$ cat src/rtl/shift_ctrl_pkg.sv
// shift_ctrl_pkg: word geometry, default scan parameters and controller states
package shift_ctrl_pkg;
    localparam int WORD_W  = 512;
    localparam int DEF_BPW = 256;
    localparam int DEF_OVL = 10;
    typedef enum logic [2:0] {S_IDLE, S_LOAD, S_RUN, S_WAIT, S_DONE} state_t;
endpackage

$ cat src/rtl/shift_ctrl_shift2_cnt.sv
// shift2_cnt: per-word base counter with load-to-value and terminal flag
module shift2_cnt
    import shift_ctrl_pkg::*;
#(
    parameter int BPW = DEF_BPW,
    parameter int CW  = $clog2(BPW)
) (
    input  logic          clk,
    input  logic          rst,
    input  logic          ld_i,
    input  logic [CW-1:0] ld_val_i,
    input  logic          inc_i,
    output logic [CW-1:0] cnt_o,
    output logic          term_o
);
    logic [CW-1:0] cnt_q, cnt_d;

    assign cnt_d  = ld_i ? ld_val_i : inc_i ? cnt_q + CW'(1) : cnt_q;
    assign cnt_o  = cnt_q;
    assign term_o = cnt_q == CW'(BPW - 1);

    always_ff @(posedge clk or negedge rst) begin
        if (!rst) cnt_q <= '0;
        else      cnt_q <= cnt_d;
    end
endmodule

$ cat src/rtl/shift_ctrl.sv
// shift_ctrl: sequences load/shift commands of a 2-bit-base shift register
// and reports each new window with its global base position.
module shift_ctrl
    import shift_ctrl_pkg::*;
#(
    parameter int BPW  = DEF_BPW,
    parameter int OVL  = DEF_OVL,
    parameter int POSW = 32
) (
    input  logic              clk,
    input  logic              rst,
    input  logic              start,
    input  logic [WORD_W-1:0] in_data,
    input  logic              in_valid,
    input  logic              in_last,
    output logic              in_ready,
    input  logic              stall,
    output logic              sr_load,
    output logic              sr_shift,
    output logic [WORD_W-1:0] sr_data,
    output logic              sr_valid,
    output logic              win_valid,
    output logic [POSW-1:0]   base_pos,
    output logic              busy,
    output logic              done
);
    localparam int CW = $clog2(BPW);

    state_t          state_q, state_d;
    logic            last_seen_q, first_q, win_valid_q;
    logic [POSW-1:0] base_pos_q;
    logic [CW-1:0]   cnt, ld_val;
    logic            term, take, boundary, cnt_inc;

    shift2_cnt #(.BPW(BPW)) u_cnt (
        .clk      (clk),
        .rst      (rst),
        .ld_i     (sr_load),
        .ld_val_i (ld_val),
        .inc_i    (cnt_inc),
        .cnt_o    (cnt),
        .term_o   (term)
    );

    always_ff @(posedge clk or negedge rst) begin
        if (!rst) state_q <= S_IDLE;
        else      state_q <= state_d;
    end

    always_comb begin
        state_d = state_q;
        if (!stall)
            unique case (state_q)
                S_IDLE, S_DONE: state_d = start ? S_LOAD : state_q;
                S_LOAD:         state_d = in_valid ? S_RUN : S_LOAD;
                S_RUN:          state_d = !term ? S_RUN : last_seen_q ? S_DONE : in_valid ? S_RUN : S_WAIT;
                S_WAIT:         state_d = in_valid ? S_RUN : S_WAIT;
                default:        state_d = S_IDLE;
            endcase
    end

    // boundary: combined load&shift that swaps in the next word at cnt BPW-1
    always_comb begin
        boundary = !stall && in_valid && ((state_q == S_RUN && term && !last_seen_q) || state_q == S_WAIT);
        sr_load  = (!stall && in_valid && state_q == S_LOAD) || boundary;
        sr_shift = (!stall && state_q == S_RUN && !term) || boundary;
        cnt_inc  = sr_shift && !boundary;
        ld_val   = boundary ? '0 : CW'(OVL);
        in_ready = sr_load;
        sr_valid = sr_load;
        sr_data  = in_data;
        busy     = state_q == S_LOAD || state_q == S_RUN || state_q == S_WAIT;
        done     = state_q == S_DONE;
        take     = start && !stall && (state_q == S_IDLE || state_q == S_DONE);
    end

    always_ff @(posedge clk or negedge rst) begin
        if (!rst) begin
            last_seen_q <= 1'b0;
            first_q     <= 1'b0;
            win_valid_q <= 1'b0;
            base_pos_q  <= '0;
        end else begin
            win_valid_q <= sr_load || sr_shift;
            if (take) begin
                last_seen_q <= 1'b0;
                first_q     <= 1'b1;
                base_pos_q  <= '0;
            end else begin
                if (in_ready) last_seen_q <= in_last;
                if (sr_load || sr_shift) begin
                    first_q    <= 1'b0;
                    base_pos_q <= first_q ? '0 : base_pos_q + POSW'(1);
                end
            end
        end
    end

    assign win_valid = win_valid_q;
    assign base_pos  = base_pos_q;
endmodule
$ cat config.mk
export PLATFORM = asap7
export DESIGN_NAME = shift_ctrl
export DESIGN_NICKNAME = d
export VERILOG_FILES = /design/src/rtl/shift_ctrl_pkg.sv /design/src/rtl/shift_ctrl_shift2_cnt.sv /design/src/rtl/shift_ctrl.sv
export SDC_FILE = /design/constraint.sdc
export NUM_CORES = 1
export LEC_CHECK = 0
export BUFFER_PORTS_ARGS = -buffer_cell BUFx2_ASAP7_75t_R
export CORE_AREA = 1 1 35.7 35.9
export CORNER = BC
export CTS_CLUSTER_DIAMETER = 15
export DETAILED_ROUTE_END_ITERATION = 7
export DIE_AREA = 0 0 36.7 36.9
export SLEW_MARGIN = 30
export SYNTH_ARGS = -nofsm -noshare
export SYNTH_HDL_FRONTEND = slang
export SYNTH_SLANG_ARGS = --single-unit
$ cat constraint.sdc
# times in ps, capacitances in fF
create_clock -name clk -period 385 [get_ports clk]
set_clock_uncertainty 20 [all_clocks]
set_input_delay 38.5 -clock clk [delete_from_list [all_inputs] [get_ports clk]]
set_output_delay 38.5 -clock clk [all_outputs]
set_load 2 [all_outputs]
==> results of run 1 <==
-- logic make-up (layout without fill, tap and decap cells) --
logic type | after synthesis | in the layout | share of synthesized area [%]
AO/OA/AOI/OAI | 86 | 86 | 12.7
XOR/XNOR | 1 | 1 | 0.207
buffers and inverters | 571 | 102 | 52.2
flip-flops | 46 | 46 | 22.5
other | 1 | 46 | 0.0565
AND/OR/NAND/NOR | 102 | 102 | 12.3
-- final cells by class --
cell class                 instances  area [µm²]  area share, %
inverter                          45        1.98           3.59
sequential                        46        17.4           31.5
tap                              321        9.36           16.9
timing repair buffer              49        3.60           6.52
clock inverter                     1      0.0875          0.158
tie                               46        2.01           3.64
multi-input combinational        189        19.5           35.3
clock buffer                       7        1.28           2.32
-- path summary, 6_finish.rpt --
path | endpoint | slack, ps
min reg2reg | u_cnt.cnt_o[3] | 20
max reg2reg | base_pos[30] | 92
min in group clk | first_q | 8
max | in_ready | 60
max in group asynchronous | base_pos[29] | 264
min | u_cnt.cnt_o[7] | 4
-- per-stage QoR --
stage | cell area (µm²) | util, % | hold WS [ps] | power [mW]
global placement | 53.7 | 4.48 | 19.2 | 0.513
detailed placement | 53.7 | 4.48 | 18.9 | 0.514
CTS | 55.3 | 4.61 | 0.639 | 0.672
floorplan | 79.4 | - | 1.60 | 0.623
global route | 55.3 | 4.61 | 5.80 | 0.694
finish | 55.3 | 4.61 | 4.41 | 0.662
-- cells in the mapped netlist (all sizes together) (5+ instances only) --
library cell    n  area [µm²]
NOR2           16        1.40
AO32            9        1.05
DFFASRHQN      46        17.4
NAND2           8       0.700
AO21           16        1.40
OR4            16        1.63
OR3            26        2.29
OA21           17        1.74
INV            45        1.98
AND2            5       0.437
BUF           526        38.4
OR2            10       0.875
OR5             7       0.816
AOI22           7        1.02
OAI21          10        1.17
AOI21          17        1.98
AND3            9       0.787
-- layout by cell type, fill, tap and decap left out --
cell and count:
OA211x2 2, OR2x2 10, AO221x1 1, AND3x1 9, OA21x2 17, NAND2x1 8
DFFASRHQNx1 46, OR4x1 16, AND5x1 2, AO22x1 2, OR3x1 25, NOR3x1 1
OAI22x1 3, AND2x2 5, AOI22x1 7, OAI21x1 10, OR5x1 7, BUFx8 6
XNOR2x2 1, INVx4 1, AOI21x1 17, AOI211x1 1, INVx2 1, AO32x1 9
TIEHIx1 46, BUFx3 2, NOR2x1 16, INVx1 44, AOI221x1 1, AND4x1 2
AO21x1 16, BUFx12 1, OR3x2 1, BUFx2 47
-- metal layers --
layer / up-vias / GRT usage (%) / part of all wire [%]
M1: 1174 / - / -
M6: 22 / 2.39 / 3.5
M3: 502 / 2.34 / 8.0
M2: 1894 / 2.82 / 6.6
M4: 726 / 17.4 / 41
M5: 218 / 17.7 / 40
M7: - / 0.131 / 0.26
-- state kept, by name (all words and copies together), names as in the netlist --
register,cells
last_seen_q,1
win_valid,1
base_pos,32
state_q,3
first_q,1
u_cnt.cnt_o,8
-- worst register-to-register path, delay by kind of cell (launching register included) --
family / cells / stage delay (ps)
AOI/OAI and AO/OA: 1 / 11
DFF: 1 / 57
and+or+nand+nor: 4 / 189
-- power by group through the flow --
stage | logic, mW | clock network, mW | registers (mW)
final | 0.301 | 0.156 | 0.205
after global routing | 0.322 | 0.164 | 0.208
after CTS | 0.307 | 0.160 | 0.205
after detailed placement | 0.306 | 0 | 0.208
after global placement | 0.306 | 0 | 0.207
after floorplan | 0.419 | 0 | 0.204
==> results.sh, run 1 <==
export IMPL_wirelength_um=8780
export IMPL_setup_violations=0
export IMPL_num_rows=128
export IMPL_syn_inst=807
export IMPL_via_per_inst=6.44
export IMPL_grt_pass1_vias=3656
export IMPL_m4_length_um=3640
export IMPL_arrival_ps=267
export IMPL_critPathTopFamily="simple AND/OR/NAND/NOR gates"
export IMPL_p_int_mw=0.367
export IMPL_dr_first_iter_drc_count=127
export IMPL_io_pins=1069
export IMPL_diodes=0
export IMPL_postCtsHoldBufs=3
export IMPL_synth_seq_cells=46
export IMPL_crit_buf_inv=2
export IMPL_hp_class="in -> async"
export IMPL_setup_tns_ps=0
export IMPL_pwr_share_clk_pct=23.5
export IMPL_start_util_pct=6.46
export IMPL_post_route_drc_count=0
export IMPL_drt_m2_wl_um=575
export IMPL_p_comb_share_pct=45.5
export IMPL_clk_latency_ps=42
export IMPL_post_place_ws_ps=97.7
export IMPL_clk_pin_slew_ps=15
export IMPL_status="finished clean"
export IMPL_port_buffers=44
export IMPL_clk_path_buf_depth=2
export IMPL_critical_path_class="reg -> out"
export IMPL_postCtsSetupRepairBufs=0
export IMPL_p_switching_mw=0.295
export IMPL_via_count=4536
export IMPL_htreeDepth=2
export IMPL_grt_max_degree=40
export IMPL_synth_area_um2=77.4
export IMPL_wl_per_cell_um=12.5
export IMPL_die_h_um=36.9
export IMPL_fmax_ghz=3.08
export IMPL_async_flop_share_pct=100
export IMPL_endpoint_kind="primary output"
export IMPL_reg2regPathDepth=5
export IMPL_crit_cells=6
export IMPL_rsz0062_at_grt="no"
export IMPL_firstDrtPassIters=4
export IMPL_grt_usage_pct=7.43
export IMPL_vdd_drop_max_v=0.00375
export IMPL_gr_total_overflow=0
export IMPL_die_area_mm2=0.00135
export IMPL_slowest_delay_ps=58
export IMPL_dpl_hpwl_um=8360
export IMPL_cts_inserted_buffers=5
export IMPL_die_width_um=36.7
export IMPL_drive_gt1_share_pct=24.5
export IMPL_crit_chain="OR4x1 > NOR2x1 > AO32x1 > NAND2x1 > INVx1 > BUFx2"
export IMPL_fin_crit_ps=325
export IMPL_r2r_start="base_pos[1]"
export IMPL_worstSetupStartpointType="register"
export IMPL_ant_nets=0
export IMPL_cp_data_required_time_ps=327
export IMPL_yosys_warnings=1
export IMPL_dr_wl_m3_um=699
export IMPL_powerDensity_mw_per_mm2=12000
export IMPL_avgSynthCellArea_um2=0.0959
export IMPL_pwr_share_seq_pct=30.9
export IMPL_leakagePower_nw=22.0
export IMPL_yosysSeqAreaShare_pct=22.5
export IMPL_crit_start="u_cnt.cnt_o[0]"
export IMPL_gp_congestion=0.565
export IMPL_synth_flop_cell="DFFASRHQNx1"
export IMPL_timing_final_ws_setup_ps=59.8
export IMPL_grt_pass1_wl_um=9460
export IMPL_fin_crit_sh_pct=84.5
export IMPL_cts_repair_resized=0
export IMPL_final_hold_viol_count=0
export IMPL_cts_tree="done"
export IMPL_dp_cells=693
export IMPL_switching_share_pct=44.6
export IMPL_clock_sinks=46
export IMPL_nets=900
export IMPL_slew_headroom_pct=62.9
export IMPL_worst_pin_slew_ps=119
export IMPL_synth_cell_types=32
export IMPL_area_growth_pct=-28.6
export IMPL_core_mm2=0.00120
export IMPL_cts_root_buf="BUFx8"
export IMPL_drv_slew=0
export IMPL_worst_path_max_delay_cell="DFFASRHQNx1"
export IMPL_n_fill_cell=4048
export IMPL_worstPathMaxFanout=7
export IMPL_layoutNonFillerInstCount=704
export IMPL_max_cap_violations=0
Note: power is estimated with default switching activity, not from simulation.
==> run 2, diff against run 1 <==
--- a/config.mk
+++ b/config.mk
@@ -6,11 +6,11 @@
 export NUM_CORES = 1
 export LEC_CHECK = 0
 export BUFFER_PORTS_ARGS = -buffer_cell BUFx2_ASAP7_75t_R
-export CORE_AREA = 1 1 35.7 35.9
+export CORE_AREA = 1 1 35.6 35.8
 export CORNER = BC
 export CTS_CLUSTER_DIAMETER = 15
 export DETAILED_ROUTE_END_ITERATION = 7
-export DIE_AREA = 0 0 36.7 36.9
+export DIE_AREA = 0 0 36.6 36.8
 export SLEW_MARGIN = 30
 export SYNTH_ARGS = -nofsm -noshare
 export SYNTH_HDL_FRONTEND = slang
==> constraint.sdc (replaced) <==
# times in ps, capacitances in fF
create_clock -name clk -period 260 [get_ports clk]
set_clock_uncertainty 20 [all_clocks]
set_input_delay 26 -clock clk [delete_from_list [all_inputs] [get_ports clk]]
set_output_delay 26 -clock clk [all_outputs]
set_load 2 [all_outputs]
==> results.sh, run 2 (same netlist as run 1, synthesis figures left out) <==
export IMPL_layout_commonest_cell="BUFx2"
export IMPL_rsz0062_at_grt="yes"
export IMPL_dpl_hpwl_um=8120
export IMPL_nets=947
export IMPL_via_per_inst=6.44
export IMPL_largest_reg_flops=32
export IMPL_critical_path_class="reg -> reg"
export IMPL_gp_congestion=0.588
export IMPL_area_growth_pct=-23.3
export IMPL_cp_data_required_time_ps=267
export IMPL_status="finished clean"
export IMPL_cts_inserted_buffers=5
export IMPL_core_mm2=0.00119
export IMPL_p_int_mw=0.591
export IMPL_grt_usage_pct=7.27
export IMPL_io_pins=1069
export IMPL_final_cell_mix="54 x BUFx2, 46 x DFFASRHQNx1, 46 x TIEHIx1"
export IMPL_dp_cells=722
export IMPL_final_hold_viol_count=0
export IMPL_wirelength_um=8530
export IMPL_leakagePower_nw=26.8
export IMPL_setup_violations=0
export IMPL_start_util_pct=6.48
export IMPL_clk_pin_slew_ps=16
export IMPL_clk_latency_ps=42
export IMPL_fin_crit_ps=255
export IMPL_grt_pass1_vias=3931
export IMPL_drv_slew=0
export IMPL_fin_crit_sh_pct=97.9
export IMPL_firstDrtPassIters=4
export IMPL_gr_total_overflow=0
export IMPL_die_h_um=36.8
export IMPL_arrival_ps=262
export IMPL_htreeDepth=2
export IMPL_slew_headroom_pct=50.0
export IMPL_diodes=0
export IMPL_grt_pass1_wl_um=9290
export IMPL_pwr_share_seq_pct=26.1
export IMPL_die_area_mm2=0.00135
export IMPL_cts_tree="done"
export IMPL_dr_first_iter_drc_count=158
export IMPL_setup_tns_ps=0
export IMPL_ant_nets=0
export IMPL_worstSetupStartpointType="register"
export IMPL_grt_max_degree=44
export IMPL_worstPathMaxFanout=9
export IMPL_layoutNonFillerInstCount=751
export IMPL_vdd_drop_max_v=0.00463
export IMPL_worst_pin_slew_ps=160
export IMPL_hp_class="in -> reg"
export IMPL_rrSetupSlack_ps=5
export IMPL_clock_sinks=46
export IMPL_die_width_um=36.6
export IMPL_via_count=4834
export IMPL_switching_share_pct=44.6
export IMPL_clk_path_buf_depth=2
export IMPL_wl_per_cell_um=11.4
export IMPL_port_buffers=44
export IMPL_p_comb_share_pct=55.0
export IMPL_powerDensity_mw_per_mm2=18000
export IMPL_max_cap_violations=0
export IMPL_drive_gt1_share_pct=33.3
export IMPL_pwr_share_clk_pct=18.9
export IMPL_p_switching_mw=0.475
export IMPL_power_mw=1.07
export IMPL_post_route_drc_count=0
export IMPL_num_rows=128
export IMPL_endpoint_kind="register"
export IMPL_fmax_ghz=3.93
export IMPL_cts_root_buf="BUFx8"
## run 2: cell types whose count changed in the layout (fill, tap and decap cells not counted)
cell and change:
BUFx12 -1, BUFx2 +7, BUFx3 +34, BUFx4f +1
BUFx6f +5, BUFx8 -1, INVx1 -1, INVx2 +1
INVx3 +2, INVx4 -1, INVx5 +1, OR4x1 -1
OR4x2 +1
## run 2: per-stage QoR
step	hold WS [ps]	setup slack, ps	util [%]	area (µm²)
after floorplan	-10.9	5.33	-	79.4
after global placement	18.0	11.6	4.73	56.5
after detailed placement	18.5	11.4	4.73	56.5
after CTS	0.255	0.126	4.96	59.2
after global routing	3.83	-1.16	4.97	59.4
final	8.07	5.35	4.97	59.4
## run 2: layout make-up
class,instances,area (µm²)
fill,4217,1140
multi-input combinational,189,19.5
clock buffer,5,0.875
clock inverter,3,0.248
tie,46,2.01
tap,321,9.36
sequential,46,17.4
timing repair buffer,96,7.93
inverter,45,2.00
## run 2: power by group through the flow
stage | clock network, mW | registers (mW) | logic (mW)
after floorplan | 0 | 0.301 | 0.621
after global placement | 0 | 0.285 | 0.550
after detailed placement | 0 | 0.286 | 0.550
after CTS | 0.206 | 0.278 | 0.586
after global routing | 0.216 | 0.281 | 0.618
final | 0.202 | 0.278 | 0.586
## run 2: final timing paths
kind,from,to,cells after the start
setup / recovery,base_pos[4],base_pos[30],5
hold / removal,in_last,last_seen_q,4
setup reg to reg,base_pos[4],base_pos[30],5
hold reg to reg,u_cnt.cnt_o[7],u_cnt.cnt_o[7],1
max in group asynchronous,rst,base_pos[15],5
min in group asynchronous,rst,u_cnt.cnt_o[7],5
## run 2: layer usage
layer  vias up  wire [µm]  track usage [%]
M7           -         47            0.304
M6          24        211             1.72
M5         214       3530             17.8
M4         827       3500             16.8
M3         502        657             2.17
M2        1999        583             2.89
M1        1268          -                -
## run 2: critical path, stage by stage (launching register included)
cell         delay (ps)
DFFASRHQNx1          44
OR5x1                39
OR5x1                52
OR3x1                45
OR3x1                28
AOI22x1              11
## run 2: repair_timing
action,in CTS,in global routing
setup endpoints to repair,4,3
hold buffers,11,0
pin swaps,4,4
hold endpoints to repair,54,0
setup buffers,8,2
gates resized for setup,4,0
